**src/rtl/ddr4_pll_pkg.sv**
```systemverilog
// Shared types and constants for the DDR4 PLL phase-shift controller.
package ddr4_pll_pkg;

  typedef enum logic [2:0] {
    ST_PWRDN,
    ST_WAIT_LOCK,
    ST_IDLE,
    ST_SETUP,
    ST_ROT_HI,
    ST_ROT_LO,
    ST_LOAD,
    ST_DONE
  } pll_state_t;

  localparam logic [1:0] SEL_OUT0 = 2'd0;
  localparam logic [1:0] SEL_OUT2 = 2'd2;
  localparam logic [1:0] SEL_OUT3 = 2'd3;

  localparam int unsigned STEPS_W = 8;
  localparam int unsigned POS_W   = 9;
  localparam int unsigned CNT_W   = 16;

  function automatic logic sel_legal(input logic [1:0] sel);
    return (sel == SEL_OUT0) || (sel == SEL_OUT2) || (sel == SEL_OUT3);
  endfunction

endpackage

```
**src/rtl/ddr4_pll_lock_sync.sv**
```systemverilog
// Two-flop synchronizer bringing the raw PLL lock into the controller clock domain.
module ddr4_pll_lock_sync (
  input  logic clk,
  input  logic reset_n,
  input  logic lock_raw,
  output logic lock_sync
);

  logic meta;

  always_ff @(posedge clk) begin
    if (!reset_n) begin
      meta      <= 1'b0;
      lock_sync <= 1'b0;
    end else begin
      meta      <= lock_raw;
      lock_sync <= meta;
    end
  end

endmodule

```
**src/rtl/ddr4_pll_phase_ctrl.sv**
```systemverilog
// DDR4 PLL power-up/lock sequencing and phase-rotation request controller.
// Optional per-output phase position tracking: define DDR4_PLL_PHASE_TRACK_EN.
module ddr4_pll_phase_ctrl
  import ddr4_pll_pkg::*;
#(
  parameter int unsigned PD_CYCLES    = 16,
  parameter int unsigned LOCK_TIMEOUT = 4096,
  parameter int unsigned ROT_GAP      = 4
) (
  input  logic                      CLK,
  input  logic                      RESET_N,
  input  logic                      PLL_LOCK_0,
  input  logic                      REQ_VALID,
  output logic                      REQ_READY,
  input  logic [1:0]                REQ_OUT_SEL,
  input  logic                      REQ_DIR,
  input  logic [STEPS_W-1:0]        REQ_STEPS,
  output logic                      REQ_DONE,
  output logic                      REQ_ERR,
  output logic                      PLL_POWERDOWN_N_0,
  output logic                      PHASE_OUT0_SEL_0,
  output logic                      PHASE_OUT2_SEL_0,
  output logic                      PHASE_OUT3_SEL_0,
  output logic                      PHASE_DIRECTION_0,
  output logic                      PHASE_ROTATE_0,
  output logic                      LOAD_PHASE_N_0,
  output logic                      PLL_READY,
  output logic                      LOCK_LOST,
  output logic signed [POS_W-1:0]   PHASE_POS0,
  output logic signed [POS_W-1:0]   PHASE_POS2,
  output logic signed [POS_W-1:0]   PHASE_POS3
);

  localparam logic [CNT_W-1:0] PD_LAST  = CNT_W'(PD_CYCLES - 1);
  localparam logic [CNT_W-1:0] TO_LAST  = CNT_W'(LOCK_TIMEOUT - 1);
  localparam logic [CNT_W-1:0] GAP_LAST = CNT_W'(ROT_GAP - 1);

  pll_state_t         state, state_nxt;
  logic [CNT_W-1:0]   cnt;
  logic [STEPS_W-1:0] steps_left;
  logic [1:0]         req_sel;
  logic               req_dir, req_err;
  logic               lock_s, lock_lost;
  logic               active, abort, ready, accept, req_illegal, done_pulse, sel_on;

  ddr4_pll_lock_sync u_lock_sync (
    .clk       (CLK),
    .reset_n   (RESET_N),
    .lock_raw  (PLL_LOCK_0),
    .lock_sync (lock_s)
  );

  assign active      = state inside {ST_IDLE, ST_SETUP, ST_ROT_HI, ST_ROT_LO, ST_LOAD, ST_DONE};
  assign abort       = active && !lock_s;
  assign ready       = (state == ST_IDLE) && lock_s;
  assign accept      = ready && REQ_VALID;
  assign req_illegal = !sel_legal(REQ_OUT_SEL) || (REQ_STEPS == '0);
  // Gated by lock_s so a request aborted in its final cycle reports no completion.
  assign done_pulse  = (state == ST_DONE) && lock_s;

  always_ff @(posedge CLK) begin
    if (!RESET_N) state <= ST_PWRDN;
    else          state <= state_nxt;
  end

  always_comb begin
    state_nxt = state;
    case (state)
      ST_PWRDN:     if (cnt == PD_LAST) state_nxt = ST_WAIT_LOCK;
      ST_WAIT_LOCK: begin
        if (lock_s)              state_nxt = ST_IDLE;
        else if (cnt == TO_LAST) state_nxt = ST_PWRDN;
      end
      ST_IDLE:      if (accept) state_nxt = req_illegal ? ST_DONE : ST_SETUP;
      ST_SETUP:     state_nxt = ST_ROT_HI;
      ST_ROT_HI:    if (cnt == GAP_LAST) state_nxt = ST_ROT_LO;
      ST_ROT_LO: begin
        if (cnt == GAP_LAST)
          state_nxt = (steps_left == STEPS_W'(1)) ? ST_LOAD : ST_ROT_HI;
      end
      ST_LOAD:      state_nxt = ST_DONE;
      ST_DONE:      state_nxt = ST_IDLE;
      default:      state_nxt = ST_PWRDN;
    endcase
    if (abort) state_nxt = ST_WAIT_LOCK;
  end

  always_comb begin
    sel_on            = state inside {ST_SETUP, ST_ROT_HI, ST_ROT_LO, ST_LOAD};
    PLL_POWERDOWN_N_0 = (state != ST_PWRDN);
    PHASE_ROTATE_0    = (state == ST_ROT_HI);
    LOAD_PHASE_N_0    = (state != ST_LOAD);
    PHASE_OUT0_SEL_0  = sel_on && (req_sel == SEL_OUT0);
    PHASE_OUT2_SEL_0  = sel_on && (req_sel == SEL_OUT2);
    PHASE_OUT3_SEL_0  = sel_on && (req_sel == SEL_OUT3);
    PHASE_DIRECTION_0 = sel_on && req_dir;
    REQ_READY         = ready;
    REQ_DONE          = done_pulse;
    REQ_ERR           = done_pulse && req_err;
    PLL_READY         = active && lock_s;
    LOCK_LOST         = lock_lost;
  end

  // Phase counter restarts on every state change, including ROT_LO -> ROT_HI.
  always_ff @(posedge CLK) begin
    if (!RESET_N) begin
      cnt        <= '0;
      steps_left <= '0;
      req_sel    <= '0;
      req_dir    <= 1'b0;
      req_err    <= 1'b0;
      lock_lost  <= 1'b0;
    end else begin
      cnt <= (state_nxt != state) ? '0 : cnt + CNT_W'(1);
      if (accept) begin
        req_sel    <= REQ_OUT_SEL;
        req_dir    <= REQ_DIR;
        req_err    <= req_illegal;
        steps_left <= REQ_STEPS;
      end else if ((state == ST_ROT_LO) && (cnt == GAP_LAST)) begin
        steps_left <= steps_left - STEPS_W'(1);
      end
      if (abort) lock_lost <= 1'b1;
    end
  end

`ifdef DDR4_PLL_PHASE_TRACK_EN
  logic [STEPS_W-1:0]      req_steps;
  logic signed [POS_W-1:0] pos0, pos2, pos3, delta;

  assign delta = req_dir ? $signed({1'b0, req_steps}) : -$signed({1'b0, req_steps});

  always_ff @(posedge CLK) begin
    if (!RESET_N) begin
      req_steps <= '0;
      pos0      <= '0;
      pos2      <= '0;
      pos3      <= '0;
    end else begin
      if (accept) req_steps <= REQ_STEPS;
      if (done_pulse && !req_err) begin
        case (req_sel)
          SEL_OUT0: pos0 <= pos0 + delta;
          SEL_OUT2: pos2 <= pos2 + delta;
          SEL_OUT3: pos3 <= pos3 + delta;
          default:  ;
        endcase
      end
    end
  end

  assign PHASE_POS0 = pos0;
  assign PHASE_POS2 = pos2;
  assign PHASE_POS3 = pos3;
`else
  assign PHASE_POS0 = '0;
  assign PHASE_POS2 = '0;
  assign PHASE_POS3 = '0;
`endif

endmodule

```
**config.mk**
```make
export PLATFORM = asap7
export DESIGN_NAME = ddr4_pll_phase_ctrl
export DESIGN_NICKNAME = d
export VERILOG_FILES = /design/src/rtl/ddr4_pll_pkg.sv /design/src/rtl/ddr4_pll_lock_sync.sv /design/src/rtl/ddr4_pll_phase_ctrl.sv
export SDC_FILE = /design/constraint.sdc
export NUM_CORES = 1
export LEC_CHECK = 0
export CORE_MARGIN = 1
export CORE_UTILIZATION = 50
export CORNER = BC
export CTS_CLUSTER_DIAMETER = 50
export CTS_CLUSTER_SIZE = 20
export DETAILED_ROUTE_END_ITERATION = 8
export DONT_BUFFER_PORTS = 1
export PLACE_DENSITY = 0.64
export SETUP_SLACK_MARGIN = 30.0
export SLEW_MARGIN = 20
export SYNTH_ARGS = -nofsm -noshare
export SYNTH_HDL_FRONTEND = slang
export SYNTH_SLANG_ARGS = --single-unit
```
**constraint.sdc**
```tcl
# times in ps, capacitances in fF
create_clock -name CLK -period 380 [get_ports CLK]
set_input_delay 0 -clock CLK [delete_from_list [all_inputs] [get_ports CLK]]
set_output_delay 0 -clock CLK [all_outputs]
set_load 5 [all_outputs]
```
==> results of run 1 <==
## area by class of cell
class	count	area [um2]	area share [%]
tie cells	27	1.18	3.49
repair buffers	39	2.84	8.40
multi-input cells	158	16.6	49.0
flip-flops and latches	34	9.91	29.3
well taps	56	1.63	4.82
inverters	18	0.787	2.33
clock buffers	7	0.831	2.45
clock inverters	1	0.0729	0.215
## cell usage in the layout, fill, tap and decap left out, types with 6 or more instances in the layout
cell and count:
OR4x1 7, OR3x1 6, AND2x2 16, XOR2x2 6, BUFx2 44, AND2x4 7, NOR2x1 7, NAND2x1 14
OR2x2 7, INVx1 18, OA211x2 9, OAI21x1 6, TIELOx1 27, AND4x1 9, AND3x1 17, DFFHQNx1 34
OA21x2 10, AO21x1 12
## path summary, 6_finish.rpt
path	from	to	slack (ps)	cells after the start
worst max-delay path	state[2]$_SDFF_PN0_	cnt[6]$_SDFF_PP0_	102	6
worst max register to register	state[2]$_SDFF_PN0_	cnt[6]$_SDFF_PP0_	102	6
worst min register to register	u_lock_sync.meta$_SDFF_PN0_	u_lock_sync.lock_sync$_SDFF_PN0_	34	1
worst min-delay path	REQ_DIR	req_dir$_SDFFE_PN0P_	4	4
## logic make-up (layout without fill, tap and decap cells)
| kind of cell | count (synthesis) | count (layout) | share of synthesized area (%) |
|---|---|---|---|
| xor+xnor | 8 | 8 | 4.23 |
| buf+inv | 55 | 65 | 12.4 |
| compound gates | 45 | 45 | 16.5 |
| other cells | 1 | 27 | 0.144 |
| simple gates | 105 | 105 | 34.0 |
| flops | 34 | 34 | 32.7 |
## critical path, delay by kind of cell, from the launching register on
family / cells / cell delay [ps]
AND/OR/NAND/NOR: 3 / 98
AO/OA/AOI/OAI: 2 / 70
flip-flops: 1 / 72
buffers and inverters: 1 / 32
## through the flow
| stage | total power (W) | utilization, % | setup slack [ps] |
|---|---|---|---|
| after floorplan | 0.000172 | - | 129 |
| after global placement | 0.000163 | 51.6 | 103 |
| after detailed placement | 0.000163 | 51.6 | 102 |
| after CTS | 0.000269 | 58.0 | 103 |
| after global routing | 0.000274 | 58.0 | 95.7 |
| final | 0.000268 | 58.0 | 102 |
## where the power goes
group | internal [W] | switching (W)
clock | 0.0000546 | 0.0000480
combinational | 0.00000963 | 0.0000182
sequential | 0.000135 | 0.00000207
## routing by layer
layer	up-vias	track usage, %	part of all wire (%)
M1	875	-	-
M2	1122	15.6	40
M3	110	12.4	45
M4	39	3.06	8.7
M5	0	3.01	5.9
M6	0	0	0
M7	-	0	0
## sequential cells by signal (all words and copies together) (netlist names)
| name | flops |
|---|---|
| LOCK_LOST | 1 |
| cnt | 16 |
| req_dir | 1 |
| req_err | 1 |
| req_sel | 2 |
| state | 3 |
| steps_left | 8 |
| u_lock_sync.lock_sync | 1 |
| u_lock_sync.meta | 1 |
==> flow_summary.json, run 1 <==
{
  "dp_hpwl_um": 377,
  "layout.cells.non_filler": 340,
  "area_growth_pct": 11.7,
  "track_usage_pct": 6.93,
  "max_cap_viol_count": 0,
  "cts_setup_buffers": 0,
  "yosys.cell_count.top_type": "BUFx2",
  "dr_wl_m4_um": 47,
  "dieArea_um2": 95.7,
  "synth_cells": 248,
  "h-tree-depth": 2,
  "place_congestion": 0.553,
  "die_h_um": 9.78,
  "synth_area_leaders": "DFFHQNx1, BUFx2, AND3x1",
  "finalHoldViolCount": 0,
  "fin_area_um2": 33.9,
  "rsz0062_at_grt": "no",
  "viasPerCell": 6.31,
  "crit_chain": "INVx1, OR5x1, AO21x1, AND4x1, OA211x2, AND2x4",
  "num_vias": 2146,
  "drt-total-wl_um": 539,
  "clock.fmax_mhz": 3590,
  "p_leak_nw": 22.1,
  "min_path_type": "input pin to flop",
  "setup_violations": 0,
  "crit_required_ps": 418,
  "endpoint_kind": "flop",
  "ctsResizeCount": 0,
  "cts.path.max_buffers": 2,
  "grt_pass1_vias": 2038,
  "drt_iter0_markers": 70,
  "io_pins": 54,
  "synth_cell_types": 34,
  "clock_skew_ps": 3.75,
  "critical_path_class": "flop to flop",
  "synth_common_cells": "BUFx2, DFFHQNx1, INVx1",
  "overflow": 0,
  "yosysTopAreaCellShare_pct": 32.7,
  "async_reset_ff_share_pct": 0,
  "drc": 0,
  "post-route-period-util_pct": 73.3,
  "postRouteAntennaNets": 0,
  "ys.flop_type": "DFFHQNx1",
  "path_clk_slew_ps": 26,
  "fin_hold_ws_ps": 3.98,
  "postCtsHoldBufs": 39,
  "slowest_delay_ps": 72,
  "antenna_cells": 0,
  "tightestPinTransition_ps": 78.7,
  "syn_area_um2": 30.3,
  "drt-m2-wl_um": 214,
  "cts.sinks": 34,
  "yosys_warnings": 1,
  "die_x_um": 9.78,
  "start_util_pct": 51.9,
  "ys_seq_area_share_pct": 32.7,
  "tns_ps": 0,
  "yosys.area.top_type": "DFFHQNx1",
  "cts_tree": "done",
  "cts_root_buf": "BUFx2",
  "final_nets": 298,
  "numCtsBuffers": 5,
  "clock_latency_ps": 38,
  "routedWlPerCell_um": 1.59,
  "worst-endpoint-arrival_ps": 316,
  "powerDensity_nw_per_um2": 7910,
  "ir_drop_mv": 2.71,
  "io_buffers": 0,
  "grt_max_degree": 19,
  "syn_avg_cell_area_um2": 0.122,
  "dr.pass1.iters": 4,
  "path_max_fanout": 16,
  "grt_pass1_wl_um": 873,
  "start_kind": "flop",
  "synth-seq-cells": 34,
  "slew_violations": 0,
  "placed_area_um2": 30.1,
  "nFillCells": 353,
  "outcome": "complete, no violations",
  "fp-row-count": 28,
  "layout-drive-gt1-share_pct": 39.4,
  "cp_slowest_cell": "DFFHQNx1",
  "max_slew_margin_pct": 75.4,
  "core-area_um2": 58.4,
  "dp_cells": 293,
  "period_minus_slack_ps": 278,
  "m3WireLength_um": 245
}
Note: power is estimated with default switching activity, not from simulation.
==> run 2, diff against run 1 <==
==> constraint.sdc (replaced) <==
# times in ps, capacitances in fF
create_clock -name CLK -period 280 [get_ports CLK]
set_input_delay 0 -clock CLK [delete_from_list [all_inputs] [get_ports CLK]]
set_output_delay 0 -clock CLK [all_outputs]
set_load 5 [all_outputs]
==> run 2 against run 1 <==
Compared with the run above: worst hold slack better by 0.13 ps; critical path depth unchanged; maximum frequency up 14%; utilization up 0.97 points; count of clock-buffer cells in the layout up 1; first-iteration DRC count down 43%; critical path type unchanged.
==> flow_summary.json, run 2 (synthesis gave the netlist of run 1 again) <==
{
  "layout_common_cells": "BUFx2, DFFHQNx1, TIELOx1, INVx1, AND3x1",
  "cts_setup_buffers": 0,
  "track_usage_pct": 7.32,
  "drt-m2-wl_um": 222,
  "pwr-share-clk_pct": 38.4,
  "reg_top3": "cnt: 16 flops, steps_left: 8 flops, state: 3 flops",
  "critical_path_class": "flop to flop",
  "worstSetupStartpoint": "cnt[13]$_SDFF_PP0_",
  "overflow": 0,
  "path_max_fanout": 8,
  "fp-row-count": 28,
  "power_w": 0.000365,
  "clock_skew_ps": 4.17,
  "cts.path.max_buffers": 2,
  "clock_latency_ps": 39,
  "worst-endpoint-arrival_ps": 282,
  "period_minus_slack_ps": 244,
  "numCtsBuffers": 5,
  "use_m4_pct": 3.31,
  "dieArea_um2": 95.7,
  "p_leak_nw": 22.9,
  "r2r_end": "cnt[6]$_SDFF_PP0_",
  "outcome": "complete, no violations",
  "nFillCells": 326,
  "final_nets": 304,
  "dp_hpwl_um": 388,
  "grt_pass1_vias": 2115,
  "pwr-share-seq_pct": 51.1,
  "tightestPinTransition_ps": 64.2,
  "h-tree-depth": 2,
  "seqCellArea_um2": 9.93,
  "die_x_um": 9.78,
  "placed_area_um2": 30.6,
  "use_m2_pct": 16.4,
  "worstHoldEndpoint": "steps_left[2]$_SDFFE_PN0P_",
  "clock.fmax_mhz": 4100,
  "num_vias": 2204,
  "cts.sinks": 34,
  "crit_required_ps": 318,
  "drt_iter0_markers": 40,
  "powerDensity_nw_per_um2": 10600,
  "grt_util_m3_pct": 13.2,
  "routedWlPerCell_um": 1.64,
  "p_int_w": 0.000274,
  "comb_power_share_pct": 10.5,
  "cts_root_buf": "BUFx2",
  "fin_hold_ws_ps": 4.12,
  "place_congestion": 0.555,
  "reg2reg_from": "cnt[13]$_SDFF_PP0_",
  "start_kind": "flop",
  "post-route-period-util_pct": 87.2,
  "path_clk_slew_ps": 26,
  "power_switching_share_pct": 25.1,
  "die_h_um": 9.78,
  "m3WireLength_um": 259,
  "io_pins": 54,
  "grt_pass1_wl_um": 932,
  "io_buffers": 0,
  "busiest_layer": "M2",
  "endpoint_kind": "flop",
  "slew_violations": 0,
  "grt_max_degree": 19,
  "largest_register": "cnt",
  "layout_commonest_cell": "BUFx2",
  "rsz0062_at_grt": "no",
  "reg2reg_depth": 6,
  "antenna_cells": 0,
  "viasPerCell": 6.37,
  "area_growth_pct": 13.6,
  "largest_reg_flops": 16,
  "hold_start": "REQ_STEPS[2]",
  "core-area_um2": 58.4,
  "multiInputGateArea_um2": 16.7,
  "drt-total-wl_um": 569,
  "dr.pass1.iters": 4,
  "rrSetupSlack_ps": 36,
  "start_util_pct": 51.9,
  "layout-drive-gt1-share_pct": 41.0,
  "max_slew_margin_pct": 79.9,
  "tns_ps": 0,
  "dr_wl_m4_um": 56,
  "drc": 0,
  "fin_area_um2": 34.4,
  "setup_violations": 0,
  "max_cap_viol_count": 0,
  "postRouteAntennaNets": 0,
  "switchingPower_w": 0.0000915,
  "min_path_type": "input pin to flop",
  "cts_tree": "done",
  "finalHoldViolCount": 0,
  "ir_drop_mv": 2.70,
  "min_path_cells": 5
}
[run 2: cell types whose count changed in the layout (fill, tap and decap cells not counted)]
cell and delta:
BUFx3 +5, INVx3 -1, BUFx2 +1, DFFHQNx1 -1, OA211x2 +1, DFFHQNx2 +1
[run 2: per-stage QoR]
stage | instances | setup slack [ps] | util, %
final | 346 | 35.9 | 59.0
after CTS | 345 | 31.8 | 58.8
after floorplan | 274 | 31.8 | -
after global placement | 298 | 31.0 | 52.3
after detailed placement | 298 | 27.2 | 52.3
after global routing | 346 | 31.6 | 59.0
[run 2: critical path: stages, from the launching register on]
cell	delay [ps]
DFFHQNx1	48
AND4x1	32
AND5x1	43
NOR3x1	18
OR5x1	37
OA211x2	41
AND2x4	21
[run 2: power groups by stage]
stage / Combinational, W / Clock [W] / Sequential, W
floorplan: 0.0000401 / 0 / 0.000193
global placement: 0.0000280 / 0 / 0.000194
detailed placement: 0.0000281 / 0 / 0.000194
CTS: 0.0000373 / 0.000142 / 0.000187
global route: 0.0000398 / 0.000147 / 0.000187
finish: 0.0000383 / 0.000140 / 0.000187
[run 2: what timing repair did]
action / 4_1_cts / 5_1_grt
gates resized for setup: 0 / 0
pin swaps: 1 / 1
cloned: 0 / 1
hold endpoints to repair: 18 / 0
setup endpoints to repair: 1 / 16
hold buffers: 39 / 0
[run 2: worst max path at each step]
stage / endpoint / slack (ps)
2_1_floorplan: cnt[12]$_SDFF_PP0_ / 32
3_5_place_dp: cnt[1]$_SDFF_PP0_ / 27
6_report: cnt[6]$_SDFF_PP0_ / 36
5_1_grt: steps_left[7]$_SDFFE_PN0P_ / 32
4_1_cts: cnt[4]$_SDFF_PP0_ / 32
3_3_place_gp: cnt[4]$_SDFF_PP0_ / 31
[run 2: layout make-up]
class / instances / area share, %
multi-input cells: 159 / 48.5
flip-flops and latches: 34 / 28.8
repair buffers: 44 / 9.53
well taps: 56 / 4.74
tie cells: 27 / 3.43
clock buffers: 8 / 2.63
inverters: 18 / 2.29
[run 2: per-layer routing]
metal,vias up,part of all wire [%]
M1,890,-
M2,1153,39
M3,123,46
M4,38,9.8
M5,0,5.4
M6,0,0
M7,-,0
==> run 3, diff against run 2 <==
--- a/config.mk
+++ b/config.mk
@@ -17,4 +17,6 @@
 export SLEW_MARGIN = 20
 export SYNTH_ARGS = -nofsm -noshare
 export SYNTH_HDL_FRONTEND = slang
+export SYNTH_HIERARCHICAL = 1
+export SYNTH_MINIMUM_KEEP_SIZE = 0
 export SYNTH_SLANG_ARGS = --single-unit
==> run 3 against run 2 <==
Compared with the run above: via count stayed put; first-iteration DRC count down 25%; setup slack better by 4.7 ps; clock power grew 22%; final cell count is 0.58% lower; worst hold slack improved by 0.14 ps; area after synthesis decreased by 0.24%; maximum frequency rose by 2.0%; critical path type unchanged.
==> flow_summary.json, run 3 <==
{
  "place_congestion": 0.569,
  "yosys_warnings": 33,
  "period_minus_slack_ps": 239,
  "reg_top3": "cnt: 16 flops, steps_left: 8 flops, state: 3 flops",
  "max_slew_margin_pct": 80.0,
  "yosys.area.top_type": "DFFHQNx1",
  "die_x_um": 9.77,
  "drt_iter0_markers": 30,
  "clock.fmax_mhz": 4180,
  "cts_tree": "done",
  "start_kind": "flop",
  "cp_slowest_cell": "DFFHQNx1",
  "postRouteAntennaNets": 0,
  "cts_root_buf": "BUFx2",
  "final_nets": 302,
  "cts_setup_buffers": 0,
  "layout-drive-gt1-share_pct": 40.6,
  "largest_register": "cnt",
  "clock_skew_ps": 3.67,
  "grt_pass1_vias": 2062,
  "io_pins": 54,
  "nFillCells": 333,
  "routedWlPerCell_um": 1.61,
  "endpoint_kind": "flop",
  "critical_path_class": "flop to flop",
  "dieArea_um2": 95.5,
  "async_reset_ff_share_pct": 0,
  "io_buffers": 0,
  "synth-seq-cells": 34,
  "path_max_fanout": 7,
  "slowest_delay_ps": 52,
  "rsz0062_at_grt": "no",
  "synth_cell_types": 34,
  "outcome": "complete, no violations",
  "yosysTopAreaCellShare_pct": 32.8,
  "p_leak_nw": 23.3,
  "place_ws_ps": 32.5,
  "die_h_um": 9.77,
  "final_core_util_pct": 60.0,
  "start_util_pct": 51.8,
  "layout_commonest_cell": "BUFx2",
  "clock_latency_ps": 39,
  "path_buf_inv": 1,
  "worst-path-stages": 7,
  "grt_max_degree": 22,
  "synth_common_cells": "BUFx2, DFFHQNx1, AND3x1",
  "powerDensity_nw_per_um2": 11400,
  "cts.sinks": 34,
  "rrSetupSlack_ps": 41,
  "layout_common_cells": "BUFx2, DFFHQNx1, TIELOx1, AND3x1",
  "crit_chain": "AND4x1, AND5x1, AND5x2, AND2x2, OR3x1, OA211x2, BUFx2",
  "largest_reg_flops": 16,
  "path_delay_family": "simple AND/OR/NAND/NOR gates",
  "reg2reg_depth": 7,
  "tns_ps": 0,
  "numCtsBuffers": 5,
  "min_path_cells": 4,
  "finalHoldViolCount": 0,
  "antenna_cells": 0,
  "syn_avg_cell_area_um2": 0.124,
  "fp-row-count": 28,
  "h-tree-depth": 2,
  "setup_violations": 0,
  "viasPerCell": 6.41,
  "dp_hpwl_um": 386,
  "ys_seq_area_share_pct": 32.8,
  "yosys.cell_count.top_type": "BUFx2",
  "crit_required_ps": 312,
  "ir_drop_mv": 3.31,
  "cts.path.max_buffers": 2,
  "track_usage_pct": 7.12,
  "dr.pass1.iters": 4,
  "area_growth_pct": 15.8,
  "seqCellArea_um2": 9.93,
  "grt_pass1_wl_um": 892,
  "worst-endpoint-arrival_ps": 271,
  "min_path_type": "input pin to flop",
  "drc": 0,
  "slew_violations": 0,
  "core-area_um2": 58.4,
  "fin_ws_ps": 40.7,
  "path_clk_slew_ps": 26,
  "overflow": 0,
  "syn_area_um2": 30.2,
  "num_vias": 2204,
  "ys.flop_type": "DFFHQNx1",
  "max_cap_viol_count": 0,
  "post-route-period-util_pct": 85.5,
  "multiInputGateArea_um2": 16.9,
  "fin_hold_ws_ps": 4.25,
  "tightestPinTransition_ps": 64.0,
  "synth_cells": 243,
  "drt-total-wl_um": 554,
  "synth_area_leaders": "DFFHQNx1, BUFx2, AND3x1"
}
run 3: changes by cell type after synthesis, moves of 3 or more:
cell | previous run | this run
AND5x1 | 4 | 7
OR3x1 | 6 | 14
AO21x1 | 12 | 7
AND2x2 | 16 | 12
INVx1 | 18 | 14
AOI21x1 | 2 | 5
OA21x2 | 10 | 4
run 3: kinds of logic (layout without fill, tap and decap cells):
group           Yosys count  count (layout)  share of synthesized area [%]
other cells               1              27                          0.145
buf+inv                  53              71                           12.3
compound gates           38              39                           14.8
simple gates            107             107                           34.7
xor+xnor                 10              10                           5.31
flops                    34              34                           32.8
run 3: worst reg2reg max path, stage by stage (launching register included):
cell	delay, ps
DFFHQNx1	52
AND4x1	29
AND5x1	45
AND5x2	42
AND2x2	20
OR3x1	12
OA211x2	19
BUFx2	13
run 3: layout make-up:
cell class | instances | area share (%)
sequential | 34 | 28.4
timing repair buffer | 48 | 10.2
clock buffer | 8 | 3.29
inverter | 15 | 1.92
tie | 27 | 3.37
tap | 56 | 4.66
multi-input combinational | 156 | 48.1
run 3: through the flow:
stage	cells	instance area (um2)	total power [W]
2_1_floorplan	269	31.4	0.000234
3_3_place_gp	293	30.5	0.000223
3_5_place_dp	293	30.5	0.000223
4_1_cts	343	34.7	0.000398
5_1_grt	344	35.0	0.000406
6_report	344	35.0	0.000398
run 3: report_power, final:
group	switching (W)	leakage [nW]	internal, W
Combinational	0.0000259	16.7	0.0000138
Clock	0.0000669	0.989	0.000104
Sequential	0.00000294	5.63	0.000184
run 3: what timing repair did:
| item | 4_1_cts | 5_1_grt |
|---|---|---|
| endpoints found under the setup margin | 0 | 5 |
| gates resized for setup | 0 | 1 |
| endpoints found under the hold margin | 18 | 0 |
| hold buffers | 42 | 0 |
run 3: per-layer routing:
layer	share of wire (%)	vias to the layer above	wire length (um)	track usage (%)
M1	-	886	-	-
M2	38	1147	208	15.1
M3	46	132	256	13.2
M4	11	39	61	3.52
M5	5.1	0	28	3.14
M6	0	0	0	0
M7	0	-	0	0
run 3: final timing paths:
check | start | to
setup / recovery | cnt[12]$_SDFF_PP0_ | steps_left[5]$_SDFFE_PN0P_
setup reg to reg | cnt[12]$_SDFF_PP0_ | steps_left[5]$_SDFFE_PN0P_
hold / removal | REQ_STEPS[5] | steps_left[5]$_SDFFE_PN0P_
hold reg to reg | LOCK_LOST$_SDFFE_PN0P_ | LOCK_LOST$_SDFFE_PN0P_
